$ cat src/rtl/dot_feeder_pkg.sv
// Shared types and helpers for the dot-product chunk feeder.
// Holds the feeder state enum, chunk-count ceiling and lane slice helpers.
package dot_feeder_pkg;

    typedef enum logic [2:0] {
        IDLE,
        READ,
        LOAD,
        PRESENT,
        DONE
    } state_t;

    // Number of U-lane chunks needed to cover N elements.
    function automatic int chunks_f(input int n, input int u);
        return (n + u - 1) / u;
    endfunction

    // LSB of lane k; lane 0 sits at the MSB end of the word.
    function automatic int lane_lsb_f(input int k, input int w, input int u);
        return w * (u - k - 1);
    endfunction

endpackage

$ cat src/rtl/lane_mask_gen.sv
// Lane-enable mask for the tail chunk of a row/vector stream.
// Ports: c (chunk index), last (c is the final chunk), mask (1 = lane kept).
module lane_mask_gen
    import dot_feeder_pkg::*;
#(
    parameter int N  = 16,
    parameter int U  = 8,
    parameter int CW = 1
) (
    input  logic [CW-1:0] c,
    input  logic          last,
    output logic [U-1:0]  mask
);

    always_comb begin
        mask = '1;
        for (int k = 0; k < U; k++) begin
            if (last && (int'(c) * U + k >= N)) begin
                mask[k] = 1'b0;
            end
        end
    end

endmodule

$ cat src/rtl/dot_chunk_feeder.sv
// Streams one matrix row plus the shared vector, chunk by chunk, to the
// eight-lane dot-product controller; optional tail zero-pad under
// FEEDER_ZERO_PAD_EN.
// Ports: clk, reset (async, active-high), start/row_index (request),
// row_mem_* / vec_mem_* (memory read side, 1-cycle latency),
// first_row_plus_additional / vector2 / outsider_read_now / chunk_ready
// (consumer handshake), busy, done.
module dot_chunk_feeder
    import dot_feeder_pkg::*;
#(
    parameter int number_of_equations_per_cluster = 16,
    parameter int element_width                   = 32,
    parameter int no_of_units                     = 8,
    parameter int number_of_rows                  = 16,
    localparam int N      = number_of_equations_per_cluster,
    localparam int W      = element_width,
    localparam int U      = no_of_units,
    localparam int R      = number_of_rows,
    localparam int CHUNKS = chunks_f(N, U),
    localparam int DW     = W * U,
    localparam int RW     = $clog2(R),
    localparam int AW     = $clog2(R * CHUNKS),
    localparam int CW     = (CHUNKS > 1) ? $clog2(CHUNKS) : 1
) (
    input  logic          clk,
    input  logic          reset,
    input  logic          start,
    input  logic [RW-1:0] row_index,
    output logic          row_mem_rd_en,
    output logic [AW-1:0] row_mem_addr,
    input  logic [DW-1:0] row_mem_data,
    output logic [CW-1:0] vec_mem_addr,
    input  logic [DW-1:0] vec_mem_data,
    output logic [DW-1:0] first_row_plus_additional,
    output logic [DW-1:0] vector2,
    output logic          outsider_read_now,
    input  logic          chunk_ready,
    output logic          busy,
    output logic          done
);

    state_t        state;
    state_t        state_nx;
    logic [RW-1:0] row_q;
    logic [CW-1:0] c_q;
    logic          last;
    logic [DW-1:0] keep;

    assign last         = (c_q == CW'(CHUNKS - 1));
    assign row_mem_addr = AW'(row_q) * AW'(CHUNKS) + AW'(c_q);
    assign vec_mem_addr = c_q;

`ifdef FEEDER_ZERO_PAD_EN
    logic [U-1:0] mask;

    lane_mask_gen #(
        .N  (N),
        .U  (U),
        .CW (CW)
    ) u_mask (
        .c    (c_q),
        .last (last),
        .mask (mask)
    );

    always_comb begin
        keep = '0;
        for (int k = 0; k < U; k++) begin
            keep[lane_lsb_f(k, W, U) +: W] = {W{mask[k]}};
        end
    end
`else
    assign keep = '1;
`endif

    always_ff @(posedge clk or posedge reset) begin
        if (reset) begin
            state                     <= IDLE;
            row_q                     <= '0;
            c_q                       <= '0;
            first_row_plus_additional <= '0;
            vector2                   <= '0;
        end else begin
            state <= state_nx;
            if (state == IDLE && start) begin
                row_q <= row_index;
                c_q   <= '0;
            end
            if (state == PRESENT && chunk_ready && !last) begin
                c_q <= c_q + CW'(1);
            end
            if (state == LOAD) begin
                first_row_plus_additional <= row_mem_data & keep;
                vector2                   <= vec_mem_data & keep;
            end
        end
    end

    always_comb begin
        state_nx          = state;
        row_mem_rd_en     = 1'b0;
        outsider_read_now = 1'b0;
        busy              = 1'b0;
        done              = 1'b0;
        unique case (state)
            IDLE: begin
                if (start) state_nx = READ;
            end
            READ: begin
                row_mem_rd_en = 1'b1;
                busy          = 1'b1;
                state_nx      = LOAD;
            end
            LOAD: begin
                busy     = 1'b1;
                state_nx = PRESENT;
            end
            PRESENT: begin
                busy              = 1'b1;
                outsider_read_now = 1'b1;
                if (chunk_ready) state_nx = last ? DONE : READ;
            end
            DONE: begin
                done     = 1'b1;
                state_nx = IDLE;
            end
            default: state_nx = IDLE;
        endcase
    end

endmodule

$ cat config.mk
export PLATFORM = ihp-sg13g2
export DESIGN_NAME = dot_chunk_feeder
export DESIGN_NICKNAME = d
export VERILOG_FILES = /design/src/rtl/dot_feeder_pkg.sv /design/src/rtl/lane_mask_gen.sv /design/src/rtl/dot_chunk_feeder.sv
export SDC_FILE = /design/constraint.sdc
export NUM_CORES = 1
export LEC_CHECK = 0
export BUFFER_PORTS_ARGS = -buffer_cell sg13g2_buf_4
export CORE_MARGIN = 18
export CORE_UTILIZATION = 34
export DETAILED_ROUTE_END_ITERATION = 8
export HOLD_SLACK_MARGIN = 0.12
export PLACE_DENSITY_LB_ADDON = 0.12
export SLEW_MARGIN = 30
export SYNTH_ARGS = -nofsm -noshare
export SYNTH_HDL_FRONTEND = slang
export SYNTH_SLANG_ARGS = --single-unit
$ cat constraint.sdc
create_clock -name clk -period 9.2 [get_ports clk]
set_clock_uncertainty 0.15 [all_clocks]
set_input_delay 0.46 -clock clk [delete_from_list [all_inputs] [get_ports clk]]
set_output_delay 0.46 -clock clk [all_outputs]
set_load 0.005 [all_outputs]
==> reports/results.ini <==
[routing]
vias_per_cell=5.57
ant_nets=0
dr_total_vias=15600
drt-initial-drc-count=705
wl_per_cell_microns=43.7
drt_pass1_iterations=4
wl_mm=123
drc=0

[critical_path]
critical_path_buf_inv_count=8
critPathMostFrequentCell=buf_1
worstPathArrival_ns=2.72
crit_fanout=8
path_depth=10
cp_top_family=buffers and inverters
worst_setup_path_end_kind=flop
slowest_stage=dfrbpq_1
cp_cell_sequence=inv_8, nor3_2, buf_1, buf_1, buf_1, buf_1, buf_1, buf_1, buf_1, mux2_2
path_class=reg2reg
max_stage_delay_ns=0.28
crit_required_ns=9.26
worstSetupStartpointType=flop
reg2reg_depth=10

[final_layout]
nets=3310
post-route-util_pct=57.0
multi_input_area_sq_um=9930
register_area_sq_um=25500
final_cell_area_sq_um=63400
diodes=0
fillers=5275
drive_gt1_share_pct=48.4
layout-area-overhead-vs-synth_pct=66.7

[yosys]
syn_nets=1640
ys_top_cells_by_area=dfrbpq_1 (67%), mux2_1 (14%), mux2_2 (11%)
netlist_instances=1120
ys_seq_area_share_pct=67.0
synth_top_area_share_pct=67.0
syn_area_per_cell_sq_um=34.0
ys_warn_count=1
yosysUniqueCellTypes=18
ys_ff_latch=520
synth_area_sq_um=38000
synth_top_cell_by_area=dfrbpq_1

[timing]
setup_tns_ns=0
rsz0062_at_grt=no
worst_pin_slew_ns=0.287
fin_ws_ns=6.54
hold_viol_final=0
fmax_mhz=376
fin_crit_sh_pct=28.9
slew_viol_final=0
finalSetupViolCount=0
drv_fanout=1
maxSlewHeadroom_pct=88.6
min_period_ns=2.66

[grt]
grt_pass1_vias=16900
grt_use_total_pct=11.1
grt-ovfl-total=0
antenna_found_initial=1
grt_first_pass_wirelength_mm=163
grt_max_degree=17

[die]
io_pins=1042
initial_core_util_pct=34.2
tapCellCount=0
coreArea_sq_um=111000
num_rows=88
chipHeight_microns=370
die_area_sq_um=137000
chipWidth_microns=370

[cts]
clk_pin_slew_ns=0.03
cts_max_path_buffers=3
root_buffer=buf_16
clock_latency_ns=0.33
cts_tree=done
postCtsHoldBufs=304
clock_sinks=520
cts_inserted_buffers=82
ctsResizeCount=0
cts_setup_buffers=0
h-tree-depth=4

[power_and_ir_drop]
vdd_drop_max_mv=2.91
cellPowerDensity_nw_per_um2=174
p_total_mw=11.1
p_leak_nw=3760

[worst_hold_path]
hp-class=reg2reg
holdPathStages=1

[placement]
pre_cts_ws_ns=6.39
hpwl_mm=99.9
gp_congestion=0.693
portBuffers=1041
place_area_sq_um=51700

[outcome]
status=finished, violations left
violations=fanout limit

[job]
drv_cap=0

-- stage by stage --
| step | hold slack [ns] | instances |
|---|---|---|
| after floorplan | 0.146 | 1120 |
| after global placement | 0.162 | 2261 |
| after detailed placement | 0.162 | 2261 |
| after CTS | 0.120 | 2662 |
| after global routing | 0.120 | 2803 |
| final | 0.166 | 2803 |
-- layout make-up --
class / instances / share of cell area (%)
Inverter: 4 / 0.0572
Multi-Input combinational cell: 534 / 15.7
Clock buffer: 97 / 6.94
Sequential cell: 520 / 40.2
Timing Repair Buffer: 1648 / 37.2
-- kinds of logic (layout without fill, tap and decap cells) --
| group | Yosys count | count (layout) | synth area share, % |
|---|---|---|---|
| muxes | 516 | 516 | 25.7 |
| AOI/OAI and AO/OA | 5 | 5 | 0.138 |
| buffers and inverters | 66 | 1749 | 6.89 |
| and+or+nand+nor | 13 | 13 | 0.324 |
| DFF | 520 | 520 | 67.0 |
-- power breakdown --
part	switching, mW	internal (mW)	total (mW)
Combinational	1.24	2.44	3.68
Clock	0.723	1.53	2.25
Sequential	0.458	4.67	5.13
-- metal layers --
layer   GRT usage (%)  wire length [microns]  vias to the layer above
Metal5          0.186                    438                        -
Metal3           18.3                  56100                      168
Metal4          0.426                   2330                       10
Metal1              -                      -                     7755
Metal2           26.1                  63700                     7674
-- path summary, 6_finish.rpt --
check                                               start  slack, ns                        endpoint
max                                              state[1]       6.54  first_row_plus_additional[150]
min                        first_row_plus_additional[203]       0.17  first_row_plus_additional[203]
max reg2reg                                      state[1]       6.54  first_row_plus_additional[150]
min reg2reg                first_row_plus_additional[203]       0.17  first_row_plus_additional[203]
max in group asynchronous                           reset       6.79                     vector2[80]
min in group asynchronous                           reset       0.25                    vector2[136]
-- Yosys cell counts --
master    count
a21o_1        2
a21oi_1       1
and2_1        4
buf_1         1
buf_16       53
buf_2         1
buf_8         7
dfrbpq_1    520
inv_1         3
inv_8         1
mux2_1      300
mux2_2      216
nand3_1       3
nand3b_1      1
nor2_1        3
nor2b_1       1
nor3_2        1
o21ai_1       2
-- placed cells by master, fill, tap and decap left out, drive strengths merged --
cell	instances
buf	1300
dfrbpq	520
mux2	516
dlygate4sd3	445
and2	4
inv	4
nor2	3
nand3	3
o21ai	2
a21o	2
nor3	1
nor2b	1
nand3b	1
a21oi	1
-- registers in the layout, summed over array words and instances, names as in the netlist --
name,count
first_row_plus_additional,256
vector2,256
row_q,4
state,3
vec_mem_addr,1
No activity file was read; power rests on OpenSTA's default activity.
